==> config.mk <==
export PLATFORM = asap7
export DESIGN_NAME = multicycle_control
export DESIGN_NICKNAME = d
export VERILOG_FILES = /design/src/rtl/multicycle_control.sv
export SDC_FILE = /design/constraint.sdc
export NUM_CORES = 1
export LEC_CHECK = 0
export BUFFER_PORTS_ARGS = -buffer_cell BUFx3_ASAP7_75t_R
export CELL_PAD_IN_SITES_DETAIL_PLACEMENT = 1
export CELL_PAD_IN_SITES_GLOBAL_PLACEMENT = 2
export CORE_MARGIN = 1
export CORE_UTILIZATION = 36
export CORNER = WC
export DETAILED_ROUTE_END_ITERATION = 6
export HOLD_SLACK_MARGIN = 2.0
export PLACE_DENSITY_LB_ADDON = 0.12
export SLEW_MARGIN = 30
export SYNTH_ARGS = -nofsm -noshare
export SYNTH_HDL_FRONTEND = slang
export SYNTH_SLANG_ARGS = --single-unit
==> constraint.sdc <==
# times in ps, capacitances in fF
create_clock -name clock_i -period 1187 [get_ports clock_i]
set_input_delay 356.1 -clock clock_i [delete_from_list [all_inputs] [get_ports clock_i]]
set_output_delay 356.1 -clock clock_i [all_outputs]
set_load 1 [all_outputs]
==> src/rtl/multicycle_control.sv <==
// ---------------------------------------------------------------------------
// multicycle_control
//
// Control FSM for a five-stage multicycle RISC-V-style datapath. It sequences
// FETCH -> DECODE -> EXECUTE -> (MEMORY) -> (WRITEBACK) for five instruction
// classes, handshakes with memory through mem_ready_i, and parks in a sticky
// ERROR state on a memory timeout or an illegal opcode.
//
// Ports
//   clock_i         single clock, rising edge
//   reset_i         synchronous, active-high reset
//   start_i         run instructions while high (sampled in IDLE / at end)
//   opcode_i[6:0]   instr[6:0], looked at in DECODE only
//   mem_ready_i     memory handshake, meaningful in FETCH / MEMORY only
//   mem_read_o, mem_write_o, ir_write_o, pc_write_o   memory / IR / PC strobes
//   alu_src_o       ALU operand B: 0 = register 2, 1 = immediate
//   mem_to_reg_o    write-back mux: 0 = ALU result, 1 = read data
//   reg_write_o, branch_o                register write / branch compare
//   alu_op_o[1:0]   00 add, 01 subtract-compare, 10 funct-decoded
//   state_o[2:0]    current state code
//   instr_done_o    one-cycle completion pulse
//   error_o         sticky fault flag
// ---------------------------------------------------------------------------
module multicycle_control #(
  parameter int unsigned MEM_TIMEOUT = 15  // 1..255
) (
  input  logic       clock_i,
  input  logic       reset_i,
  input  logic       start_i,
  input  logic [6:0] opcode_i,
  input  logic       mem_ready_i,
  output logic       mem_read_o,
  output logic       mem_write_o,
  output logic       ir_write_o,
  output logic       pc_write_o,
  output logic       alu_src_o,
  output logic       mem_to_reg_o,
  output logic       reg_write_o,
  output logic       branch_o,
  output logic [1:0] alu_op_o,
  output logic [2:0] state_o,
  output logic       instr_done_o,
  output logic       error_o
);

  typedef enum logic [2:0] {
    S_IDLE      = 3'd0,
    S_FETCH     = 3'd1,
    S_DECODE    = 3'd2,
    S_EXECUTE   = 3'd3,
    S_MEMORY    = 3'd4,
    S_WRITEBACK = 3'd5,
    S_ERROR     = 3'd6,
    S_INVALID   = 3'd7
  } state_e;

  typedef enum logic [2:0] {
    CLS_R, CLS_I, CLS_LOAD, CLS_STORE, CLS_BRANCH
  } cls_e;

  localparam logic [6:0] OP_R      = 7'b0110011;
  localparam logic [6:0] OP_I      = 7'b0010011;
  localparam logic [6:0] OP_LOAD   = 7'b0000011;
  localparam logic [6:0] OP_STORE  = 7'b0100011;
  localparam logic [6:0] OP_BRANCH = 7'b1100011;

  localparam logic [7:0] TIMEOUT_CNT = 8'(MEM_TIMEOUT);

  state_e     state_q, state_d;
  cls_e       cls_q, cls_d;
  logic [7:0] wait_q, wait_d;

  cls_e       op_cls;
  logic       op_legal;
  logic [7:0] wait_inc;
  logic       timed_out;
  state_e     next_instr;

  // Opcode classification, only consumed in DECODE.
  always_comb begin
    // NOTE: every signal written in a combinational block gets a default
    // first, so no path through the case leaves it unassigned (no latch).
    op_legal = 1'b1;
    op_cls   = CLS_R;
    case (opcode_i)
      OP_R:      op_cls = CLS_R;
      OP_I:      op_cls = CLS_I;
      OP_LOAD:   op_cls = CLS_LOAD;
      OP_STORE:  op_cls = CLS_STORE;
      OP_BRANCH: op_cls = CLS_BRANCH;
      default:   op_legal = 1'b0;
    endcase
  end

  // wait_inc is the number of not-ready cycles including this one; reaching
  // MEM_TIMEOUT without mem_ready means the access gave up. A ready in that
  // same cycle still completes, because the ready branch is tested first.
  assign wait_inc   = wait_q + 8'd1;
  assign timed_out  = !mem_ready_i && (wait_inc == TIMEOUT_CNT);
  assign next_instr = start_i ? S_FETCH : S_IDLE;

  // Next-state logic. The counter falls back to zero in every cycle that is
  // not a stalled wait, so it is always clear on entry to FETCH / MEMORY.
  always_comb begin
    state_d = state_q;
    cls_d   = cls_q;
    wait_d  = '0;
    case (state_q)
      S_IDLE:   if (start_i) state_d = S_FETCH;
      S_FETCH: begin
        if (mem_ready_i)    state_d = S_DECODE;
        else if (timed_out) state_d = S_ERROR;
        else                wait_d  = wait_inc;
      end
      S_DECODE: begin
        if (op_legal) begin
          state_d = S_EXECUTE;
          cls_d   = op_cls;
        end else begin
          state_d = S_ERROR;
        end
      end
      S_EXECUTE: begin
        case (cls_q)
          CLS_BRANCH:          state_d = next_instr;
          CLS_LOAD, CLS_STORE: state_d = S_MEMORY;
          default:             state_d = S_WRITEBACK;
        endcase
      end
      S_MEMORY: begin
        if (mem_ready_i)    state_d = (cls_q == CLS_LOAD) ? S_WRITEBACK : next_instr;
        else if (timed_out) state_d = S_ERROR;
        else                wait_d  = wait_inc;
      end
      S_WRITEBACK: state_d = next_instr;
      S_ERROR:     state_d = S_ERROR;
      default:     state_d = S_ERROR;  // unused code 7
    endcase
  end

  always_ff @(posedge clock_i) begin
    // NOTE: state registers use non-blocking assignments so every register
    // samples the values from before this edge, independent of ordering.
    if (reset_i) begin
      state_q <= S_IDLE;
      cls_q   <= CLS_R;
      wait_q  <= '0;
    end else begin
      state_q <= state_d;
      cls_q   <= cls_d;
      wait_q  <= wait_d;
    end
  end

  // Output decode from state, latched class and mem_ready only. pc_write and
  // the STORE completion pulse must fire in the handshake cycle itself, so
  // these outputs are decoded rather than registered.
  always_comb begin
    mem_read_o   = 1'b0;
    mem_write_o  = 1'b0;
    ir_write_o   = 1'b0;
    pc_write_o   = 1'b0;
    alu_src_o    = 1'b0;
    mem_to_reg_o = 1'b0;
    reg_write_o  = 1'b0;
    branch_o     = 1'b0;
    alu_op_o     = 2'b00;
    instr_done_o = 1'b0;
    error_o      = 1'b0;
    case (state_q)
      S_FETCH: begin
        mem_read_o = 1'b1;
        ir_write_o = 1'b1;
        pc_write_o = mem_ready_i;
      end
      S_EXECUTE: begin
        case (cls_q)
          CLS_R:      alu_op_o = 2'b10;
          CLS_I: begin
            alu_src_o = 1'b1;
            alu_op_o  = 2'b10;
          end
          CLS_LOAD, CLS_STORE: alu_src_o = 1'b1;
          CLS_BRANCH: begin
            alu_op_o     = 2'b01;
            branch_o     = 1'b1;
            instr_done_o = 1'b1;
          end
          default: ;
        endcase
      end
      S_MEMORY: begin
        alu_src_o = 1'b1;
        if (cls_q == CLS_LOAD) begin
          mem_read_o = 1'b1;
        end else begin
          mem_write_o  = 1'b1;
          instr_done_o = mem_ready_i;
        end
      end
      S_WRITEBACK: begin
        reg_write_o  = 1'b1;
        mem_to_reg_o = (cls_q == CLS_LOAD);
        instr_done_o = 1'b1;
      end
      S_ERROR: error_o = 1'b1;
      default: ;
    endcase
  end

  assign state_o = state_q;

endmodule

==> results.md, run 1 <==
- Placed cell count: 187
- Root buf cell: BUFx2
- Hold Path Depth: 2
- Fill cell count: 278
- Layout cell share with drive strength beyond 1: 0.366
- HPWL Detailed: roughly 240 um
- Final Hold Fails: 0
- Die Width: 8.41 um
- Worst path most repeated cell: BUFx3
- YS warnings: 1
- Mapped Cells: 128
- Syn Nets: approximately 140
- Non-Filler Instances: 191
- Slew @ Worst Pin: 164 ps
- Drt total wl: 303 um
- Multi-input logic area: slightly above 9 um^2
- Number of vias per cell: 5.99
- Setup TNS: 0 ps
- Die H: 8.41 um
- Hold Slack: 104 ps
- R2R Setup Slk: 726 ps
- Register area: 4.08 um^2
- Worst-path clk slew: about 40 ps
- Die ar.: 70.6 um^2
- TritonCTS Sinks: 14
- Starting density of the core: 0.373
- Synth Area per Inst: 0.115 um^2
- Hold Path Sink: wait_q[7]$_SDFF_PP0_
- Post-layout total power: ~26 uW
- Unrepaired setup endpoints after global routing: false
- Startpoint Class: input pin
- Antenna viol nets, final: 0
- Setup Skew: 4.43 ps
- GP Congestion: 0.479
- Flops & latches, synth: 14
- Post-synthesis simple-gate area fraction: 0.369
- Post-layout util: 0.447
- Worst path bufs/invs: 2
- Fin crit share: 0.739
- Crit path largest cell delay: 63 ps
- Relative slew margins: 0.486
- # H-tree levels: 1
- Detailed-route via count: 1,145
- Highest-count cells in the layout ignoring fill and taps: BUFx3, AND3x1, DFFHQNx1
- TritonCTS clock tree: done
- Core box area: a little under 40 um^2
- WP data required: 831 ps
- Antenna diodes: 0
- Largest net degree at the start of global routing: 14
- Setup violators final: 0
- GRT overflow: 0
- Number of gates resized after cts: 0
- Post-synthesis xor/xnor area fraction: 0.0434
- DRT Pass-1 Iters: 2
- Max_cap viols: 0
- FF-to-FF End: state_o[1]$_SDFFE_PP0P_
- Latest clock arrival within the worst-skew pair: 63 ps
- Outcome: complete, no violations
- Slowest-stage cell, CP: AND4x1
- Yosys cell types: 26
- Largest family of logic cells by synthesized area: simple AND/OR/NAND/NOR gates
- Iteration-0 DRC count of the detailed router: 13
- Crit-path cells: BUFx3 -> AND4x1 -> AO221x1 -> BUFx3
- Io pins: 26
- Number of remaining DRC errors: 0
- Layout Nets: 157
- WL/cell: 1.59 um
- CP Class: in2out
- Vias in the first global route: 1,115
- Final Max Tran Viols: 0
- Final worst path period need: 877 ps
- Top_reg_cell synth: DFFHQNx1
- Sequential cell area fraction in the yosys report: 0.276
- Crit path capture type: primary output
- Cell leakage power: 0.249 uW
- Setup Buffers After CTS: 0
- Num CTS Buffers: 3
- Peak supply drop: approximately 0.43 mV
- Worst EP arrival: 521 ps
- First-pass GRT wire length: 481 um
- Fmax achieved: 1.14 GHz
- # port buffers: 25
- Synth async-reset ratio: 0
- Area Overhead vs Synth: 19.6%
- CP top delay family: simple AND/OR/NAND/NOR gates
- FF-to-FF path depth: 5
- Hold Path Class: reg2reg
- R2r startpoint: wait_q[0]$_SDFF_PP0_
- Total track usage: 0.0544
- Cell Area, Synth: about 15 um^2
- Adder-cell share of the synthesized area: 0
- Commonest non-fill, non-tap cell in the layout: BUFx3
- Hold-fix buffers at CTS: 0
- HP Start: wait_q[7]$_SDFF_PP0_
- CP max FO: 8
- Row count: 23
- PwrDens: 1490 mW/mm^2
- Post-synthesis compound-gate area fraction: 0.213
- Max Buffers Root-to-Sink: 2
[layer usage]
metal  up-vias  wire length [um]  GRT usage
M6           0                 0          0
M3          50               131     0.0997
M7           -                 0          0
M2         604               137      0.126
M4          16                21     0.0162
M1         475                 -          -
M5           0                14     0.0258
[through the flow]
stage / instance area, um^2 / setup WS, ps
after floorplan: 14.8 / 334
after CTS: 17.7 / 308
after global routing: 17.7 / 306
after global placement: 17.3 / 312
after detailed placement: 17.3 / 309
final: 17.7 / 310
[report_power, final]
group / switching, uW / internal, uW / total, uW / leakage (uW)
clock network: 3.65 / 3.21 / 6.86 / 0.00471
registers: 1.08 / 11.5 / 12.6 / 0.0356
logic: 2.94 / 3.82 / 6.97 / 0.208
total: 7.67 / 18.5 / 26.4 / 0.249
[worst max-delay path by stage]
stage | start | endpoint | cells after the start
2_1_floorplan | mem_ready_i | instr_done_o | 3
3_3_place_gp | mem_ready_i | instr_done_o | 4
3_5_place_dp | mem_ready_i | instr_done_o | 4
4_1_cts | mem_ready_i | instr_done_o | 4
5_1_grt | mem_ready_i | instr_done_o | 4
6_report | mem_ready_i | instr_done_o | 4
[cell families (layout without fill, tap and decap cells)]
kind of cell | Yosys count | after routing
DFF | 14 | 14
AOI/OAI and AO/OA | 27 | 27
buffers and inverters | 23 | 40
xor gates and xnor gates | 4 | 4
and+or+nand+nor | 60 | 60
[cell type report]
cell class                      instances  share of cell area
Sequential cell                        14               0.231
Clock buffer                            4              0.0190
Tap cell                               46              0.0759
Multi-Input combinational cell         91               0.523
Timing Repair Buffer                   25               0.124
Inverter                               11              0.0272
[cell usage after synthesis (2+ instances only)]
cell | count | share of area
NAND2x1 | 13 | 0.077
AO221x1 | 3 | 0.030
DFFHQNx1 | 14 | 0.28
AOI21x1 | 2 | 0.016
OR3x1 | 6 | 0.036
OR2x2 | 2 | 0.012
OA21x2 | 2 | 0.014
XOR2x2 | 3 | 0.033
OAI22x1 | 2 | 0.020
AO21x1 | 5 | 0.030
AND2x2 | 12 | 0.071
NOR2x1 | 4 | 0.024
OAI21x1 | 7 | 0.055
INVx1 | 11 | 0.033
OR4x1 | 3 | 0.021
OA211x2 | 3 | 0.024
AND4x1 | 2 | 0.014
AO32x1 | 2 | 0.016
AND3x1 | 15 | 0.089
OR5x1 | 2 | 0.016
BUFx2 | 10 | 0.049
[flip-flops by register name, indices dropped and copies added, names as in the netlist]
name and count:
cls_q 3, wait_q 8, state_o 3
[worst min-delay path: stages (launching register included)]
cell and delay, ps:
DFFHQNx1 88, NAND2x1 17, AND3x1 24
Power figures use the tool's default switching activity.
==> inputs of run 2 (changes only) <==
CORE_UTILIZATION = 33   (was 36)
clock period = 850 ps   (was 1187 ps; I/O delays follow)
==> run 2 against run 1 <==
  * Total power increased by 30%
  * First-iteration DRC count decreased by 31%
  * Wire length decreased by 2.6%
  * Cell count increased by 0.52%
  * Die area increased by 6.9%
  * Largest power group unchanged
==> results.md, run 2 (synthesis gave the netlist of run 1 again) <==
- Outcome: complete, no violations (unchanged)
- Commonest non-fill, non-tap cell in the layout: BUFx3 (unchanged)
- Die Width: 8.69 um (was 8.41 um)
- Startpoint Class: flop (was input pin)
- Fill cell count: 283 (was 278)
- Root buf cell: BUFx2 (unchanged)
- CP top delay family: flip-flops (was simple AND/OR/NAND/NOR gates)
- Crit path capture type: primary output (unchanged)
- Slew @ Worst Pin: 157 ps (was 164 ps)
- Global route hottest layer: M2 (unchanged)
- R2R Setup Slk: 389 ps (was 726 ps)
- PwrDens: 1960 mW/mm^2 (was 1490 mW/mm^2)
- Die H: 8.69 um (was 8.41 um)
- Antenna diodes: 0 (unchanged)
- Grt M3 use: 0.0909 (was 0.0997)
- Worst EP arrival: 434 ps (was 521 ps)
- Largest register FFs: 8 (unchanged)
- Max Buffers Root-to-Sink: 2 (unchanged)
- Antenna viol nets, final: 0 (unchanged)
- Hold Path Class: reg2reg (unchanged)
- Final Hold Fails: 0 (unchanged)
- # H-tree levels: 1 (unchanged)
- Wire length on M3: 130 um (was 131 um)
- Crit-path cells: INVx1 -> AND3x1 -> AO221x1 -> BUFx3 (was BUFx3 -> AND4x1 -> AO221x1 -> BUFx3)
- Wl on M2: 128 um (was 137 um)
- Critical Path Sink: instr_done_o (unchanged)
- Vias in the first global route: 1,108 (was 1,115)
- # port buffers: 25 (unchanged)
- FF-to-FF End: state_o[1]$_SDFFE_PP0P_ (unchanged)
- Unrepaired setup endpoints after global routing: false (unchanged)
- Layout Nets: 157 (unchanged)
- TritonCTS Sinks: 14 (unchanged)
- Detailed-route via count: 1,144 (was 1,145)
- Slowest-stage cell, CP: DFFHQNx1 (was AND4x1)
- Most flops, register: wait_q (unchanged)
- Fin crit share: 0.811
- Final worst path period need: 689 ps
- Worst Setup SP: state_o[1]$_SDFFE_PP0P_ (was mem_ready_i)
- Number of gates resized after cts: 0 (unchanged)
- First-pass GRT wire length: 490 um (was 481 um)
- WL/cell: 1.54 um (was 1.59 um)
- Core box area: 43.0 um^2 (was 39.6 um^2)
- Drt total wl: 295 um (was 303 um)
- Post-layout util: 0.409 (was 0.447)
- Latest clock arrival within the worst-skew pair: 60 ps (was 63 ps)
- WP depth: 4 (unchanged)
- FF-to-FF path depth: 5 (unchanged)
- CP max FO: 13 (was 8)
- Number of vias per cell: 5.96 (was 5.99)
- Num CTS Buffers: 3 (unchanged)
- HPWL Detailed: 240 um (was 242 um)
- Iteration-0 DRC count of the detailed router: 9 (was 13)
- TritonCTS clock tree: done (unchanged)
- Worst-path clk slew: 35 ps (was 40 ps)
- Final Max Tran Viols: 0 (unchanged)
- Total track usage: 0.0499 (was 0.0544)
- Worst path bufs/invs: 2 (unchanged)
- Relative slew margins: 0.509 (was 0.486)
- Crit path largest cell delay: 133 ps (was 63 ps)
- WL M4: 27 um (was 21 um)
- Fmax achieved: 1.45 GHz
- Number of remaining DRC errors: 0 (unchanged)
- Global Route M2 Usage: 0.116 (was 0.126)
- Highest-count cells in the layout ignoring fill and taps: BUFx3, AND3x1, DFFHQNx1 (unchanged)
- Setup Buffers After CTS: 0 (unchanged)
- Peak supply drop: 0.310 mV (was 0.433 mV)
- GP Congestion: 0.485 (was 0.479)
- Area Overhead vs Synth: 19.2% (was 19.6%)
- R2r startpoint: wait_q[0]$_SDFF_PP0_ (unchanged)
- Setup violators final: 0 (unchanged)
- Grt M4 use: 0.0249 (was 0.0162)
- Io pins: 26 (unchanged)
- Row count: 24 (was 23)
- Layout cell share with drive strength beyond 1: 0.361 (was 0.366)
- Hold-fix buffers at CTS: 0 (unchanged)
- Setup TNS: 0 ps (unchanged)
- Register area: 4.08 um^2 (unchanged)
- Starting density of the core: 0.343 (was 0.373)
- Setup Skew: 4.44 ps (was 4.43 ps)
- Largest net degree at the start of global routing: 14 (unchanged)
- Cell leakage power: 0.247 uW (was 0.249 uW)
- DRT Pass-1 Iters: 2 (unchanged)
- Multi-input logic area: 9.24 um^2 (unchanged)
- Max_cap viols: 0 (unchanged)
- WP data required: 595 ps (was 831 ps)
- Die ar.: 75.5 um^2 (was 70.6 um^2)
- CP Class: reg2out (was in2out)
- GRT overflow: 0 (unchanged)
[run 2: report_power, final]
| group | total (uW) | switching (uW) | internal, uW | leakage (uW) |
|---|---|---|---|---|
| combinational | 9.66 | 4.13 | 5.32 | 0.208 |
| clock | 7.25 | 4.41 | 2.84 | 0.00283 |
| sequential | 17.5 | 1.47 | 16.0 | 0.0356 |
[run 2: final cells by class]
| class | count | share of cell area |
|---|---|---|
| Tap cell | 48 | 0.0795 |
| Clock buffer | 3 | 0.0124 |
| Sequential cell | 14 | 0.232 |
| Multi-Input combinational cell | 91 | 0.525 |
| Inverter | 11 | 0.0273 |
| Timing Repair Buffer | 25 | 0.124 |
[run 2: worst register-to-register path, stage delays in order, from the launching register on]
cell      delay (ps)
DFFHQNx1         123
OR5x1            115
OR4x1             87
AND3x1            36
OR4x1             64
OAI21x1           15
[run 2: worst min-delay path by stage]
stage                                     from                   end  slack [ps]  depth (start not counted)
final                     wait_q[7]$_SDFF_PP0_  wait_q[7]$_SDFF_PP0_         104                          2
after detailed placement  wait_q[7]$_SDFF_PP0_  wait_q[7]$_SDFF_PP0_         103                          2
after global routing      wait_q[7]$_SDFF_PP0_  wait_q[7]$_SDFF_PP0_         109                          2
after floorplan           wait_q[7]$_SDFF_PP0_  wait_q[7]$_SDFF_PP0_         100                          2
after global placement    wait_q[7]$_SDFF_PP0_  wait_q[7]$_SDFF_PP0_         103                          2
after CTS                 wait_q[7]$_SDFF_PP0_  wait_q[7]$_SDFF_PP0_         104                          2
[run 2: per-stage QoR]
step | area (um^2) | std cells | hold slack [ps] | total power (uW) | worst slack (ps)
floorplan | 14.8 | 128 | 99.6 | 25.5 | 199
global placement | 17.4 | 189 | 103 | 27.9 | 177
detailed placement | 17.4 | 189 | 103 | 27.9 | 173
CTS | 17.6 | 192 | 104 | 34.9 | 159
global route | 17.6 | 192 | 109 | 35.8 | 141
finish | 17.6 | 192 | 104 | 34.5 | 161
[run 2: per-layer routing]
layer,share of wire,vias to the layer above
M7,0,-
M6,0,0
M5,0.031,0
M4,0.092,15
M3,0.44,52
M2,0.43,603
M1,-,474
==> inputs of run 3 (changes only) <==
ABC_AREA = 1   (was default)
CORE_UTILIZATION = 34   (was 33)
clock period = 680 ps   (was 850 ps; I/O delays follow)
==> run 3 against run 2 <==
  * Setup slack worse by 83 ps
  * Total power increased by 100%
  * Clock-buffer cell count increased by 1
  * First-iteration DRC count rose by 11%
  * Critical path type unchanged
==> results.md, run 3 <==
- Combinational group share of total power: 0.466 (was 0.280)
- Area Overhead vs Synth: 23.2% (was 19.2%)
- Unrepaired setup endpoints after global routing: false (unchanged)
- Wire length on M3: 146 um (was 130 um)
- Worst EP arrival: 398 ps (was 434 ps)
- Number of vias per cell: 5.44 (was 5.96)
- Core box area: 46.3 um^2 (was 43.0 um^2)
- Synth Area per Inst: 0.121 um^2 (was 0.115 um^2)
- Post-layout util: 0.433 (was 0.409)
- GP Congestion: 0.497 (was 0.485)
- Worst path bufs/invs: 3 (was 2)
- CP top delay family: flip-flops (unchanged)
- Detailed-route via count: 1,153 (was 1,144)
- WP depth: 6 (was 4)
- Worst-path clk slew: 45 ps (was 35 ps)
- Commonest non-fill, non-tap cell in the layout: BUFx3 (unchanged)
- TritonCTS clock tree: done (unchanged)
- Peak supply drop: 0.621 mV (was 0.310 mV)
- Synth async-reset ratio: 0 (unchanged)
- Net Sw Power: 25.9 uW (was 10.0 uW)
- TritonCTS Sinks: 14 (unchanged)
- DRT Pass-1 Iters: 4 (was 2)
- Root buf cell: BUFx2 (unchanged)
- Cell leakage power: 0.272 uW (was 0.247 uW)
- Row count: 25 (was 24)
- GRT overflow: 0 (unchanged)
- CP Class: reg2out (unchanged)
- Setup TNS: 0 ps (unchanged)
- Cell Area, Synth: 16.3 um^2 (was 14.8 um^2)
- Hold Path Class: reg2reg (unchanged)
- Drt total wl: 321 um (was 295 um)
- Relative slew margins: 0.705 (was 0.509)
- Io pins: 26 (unchanged)
- Synth area leader: DFFHQNx1 (unchanged)
- Final Hold Fails: 0 (unchanged)
- Number of gates resized after cts: 0 (unchanged)
- Top-count cell post-synth: NOR2x1 (was AND3x1)
- Slew @ Worst Pin: 94.5 ps (was 157 ps)
- Max Buffers Root-to-Sink: 2 (unchanged)
- Max_cap viols: 0 (unchanged)
- Total track usage: 0.0544 (was 0.0499)
- Setup Skew: 5.55 ps (was 4.44 ps)
- First-pass GRT wire length: 538 um (was 490 um)
- Antenna viol nets, final: 0 (unchanged)
- # port buffers: 25 (unchanged)
- Starting density of the core: 0.352 (was 0.343)
- Fmax achieved: 1.66 GHz
- Highest-count cells in the layout ignoring fill and taps: BUFx3, NOR2x1, INVx1 (was BUFx3, AND3x1, DFFHQNx1)
- Die H: 8.92 um (was 8.69 um)
- Crit path capture type: primary output (unchanged)
- Final worst path period need: 602 ps
- WL/cell: 1.51 um (was 1.54 um)
- Hold-fix buffers at CTS: 0 (unchanged)
- Placed cell count: 208 (was 189)
- WP data required: 476 ps (was 595 ps)
- Number of remaining DRC errors: 0 (unchanged)
- Fin crit share: 0.886
- Mapped Cells: 135 (was 128)
- Final Max Tran Viols: 0 (unchanged)
- Synth top area share: 0.251 (was 0.276)
- Internal cell power: 43.1 uW (was 24.2 uW)
- Latest clock arrival within the worst-skew pair: 64 ps (was 60 ps)
- Vias in the first global route: 1,191 (was 1,108)
- Switching Fraction: 0.374 (was 0.290)
- Largest net degree at the start of global routing: 9 (was 14)
- Flops & latches, synth: 14 (unchanged)
- PwrDens: 3450 mW/mm^2 (was 1960 mW/mm^2)
- Crit path largest cell delay: 115 ps (was 133 ps)
- Slowest-stage cell, CP: DFFHQNx1 (unchanged)
- Top routing layer in use: M5 (unchanged)
- CP max FO: 6 (was 13)
- FF-to-FF path depth: 9 (was 5)
- R2R Setup Slk: 208 ps (was 389 ps)
- Top post-synthesis cells by area: DFFHQNx1, NOR2x1, NAND2x1 (was DFFHQNx1, AND3x1, NAND2x1)
- Post-layout total power: 69.2 uW (was 34.5 uW)
- Sequential cell area fraction in the yosys report: 0.251 (was 0.276)
- Outcome: complete, no violations (unchanged)
- Setup Buffers After CTS: 0 (unchanged)
- Layout Nets: 174 (was 157)
- Synth cell count leaders: NOR2x1, INVx1, DFFHQNx1 (was AND3x1, DFFHQNx1, NAND2x1)
- # H-tree levels: 1 (unchanged)
- Largest register FFs: 8 (unchanged)
- HPWL Detailed: 279 um (was 240 um)
- Most flops, register: wait_q (unchanged)
- Crit-path cells: INVx5 -> AND3x1 -> INVx3 -> NOR2x1 -> AO221x1 -> BUFx3 (was INVx1 -> AND3x1 -> AO221x1 -> BUFx3)
- Antenna diodes: 0 (unchanged)
- Wl on M2: 142 um (was 128 um)
- WL M4: 18 um (was 27 um)
- Yosys cell types: 29 (was 26)
- Die ar.: 79.6 um^2 (was 75.5 um^2)
- Seq pwr share: 0.355 (was 0.509)
- Die Width: 8.92 um (was 8.69 um)
- Iteration-0 DRC count of the detailed router: 10 (was 9)
- Non-Filler Instances: 212 (was 192)
- Hold Path Depth: 3 (was 2)
- Fill cell count: 314 (was 283)
- Num CTS Buffers: 3 (unchanged)
- Top_reg_cell synth: DFFHQNx1 (unchanged)
- Startpoint Class: flop (unchanged)
- YS warnings: 1 (unchanged)
- Syn Nets: 146 (was 139)
- Layout cell share with drive strength beyond 1: 0.383 (was 0.361)
- Setup violators final: 0 (unchanged)
- Clock share of power: 0.179 (was 0.211)
## run 3: changes by cell type after synthesis, moves of 6 or more
| cell | delta |
|---|---|
| AND2x2 | -6 |
| AND3x1 | -7 |
| AOI21x1 | +6 |
| BUFx2 | -8 |
| NOR2x1 | +13 |
| NOR2x2 | +7 |
## run 3: layout make-up
class,count,area [um^2],area share
clock buffer,4,0.335,0.0167
inverter,20,1.08,0.0538
multi-input combinational,97,10.7,0.533
sequential,14,4.08,0.203
tap,50,1.46,0.0727
timing repair buffer,27,2.42,0.121
## run 3: cell families after synthesis
logic type      after synthesis  share of synthesized area
compound gates               29                      0.202
xor+xnor                      4                     0.0394
buf+inv                      24                     0.0931
flops                        14                      0.251
simple gates                 64                      0.415
## run 3: per-layer routing
layer | up-vias | GRT usage
M7 | - | 0
M6 | 0 | 0
M5 | 0 | 0.0198
M4 | 17 | 0.0178
M3 | 39 | 0.102
M2 | 611 | 0.125
M1 | 486 | -
## run 3: worst reg2reg max path, stage by stage, from the launching register on
cell and delay (ps):
DFFHQNx1 119, INVx5 28, AND3x1 75, INVx5 22
NAND2x2 24, AND2x4 35, NAND2x2 15, AO21x1 63
BUFx3 53, NOR3x2 17
## run 3: worst paths after layout
check | start | end
max | state_o[2]$_SDFFE_PP0P_ | instr_done_o
min | wait_q[6]$_SDFF_PP0_ | wait_q[6]$_SDFF_PP0_
max reg2reg | state_o[0]$_SDFFE_PP0P_ | wait_q[2]$_SDFF_PP0_
min reg2reg | wait_q[6]$_SDFF_PP0_ | wait_q[6]$_SDFF_PP0_
## run 3: stage by stage
step	area [um^2]	hold slack [ps]	worst slack (ps)
6_report	20.1	118	77.7
5_1_grt	20.1	124	64.3
4_1_cts	20.1	119	75.6
3_5_place_dp	19.7	119	158
3_3_place_gp	19.5	119	159
2_1_floorplan	16.3	112	200
## run 3: power groups by stage
stage                     Combinational, uW  Clock, uW  Sequential [uW]
final                                  32.3       12.4             24.6
after global routing                   33.9       13.2             24.7
after CTS                              32.8       12.7             24.6
after detailed placement               32.6          0             25.4
after global placement                 31.6          0             25.3
after floorplan                        24.7          0             25.2
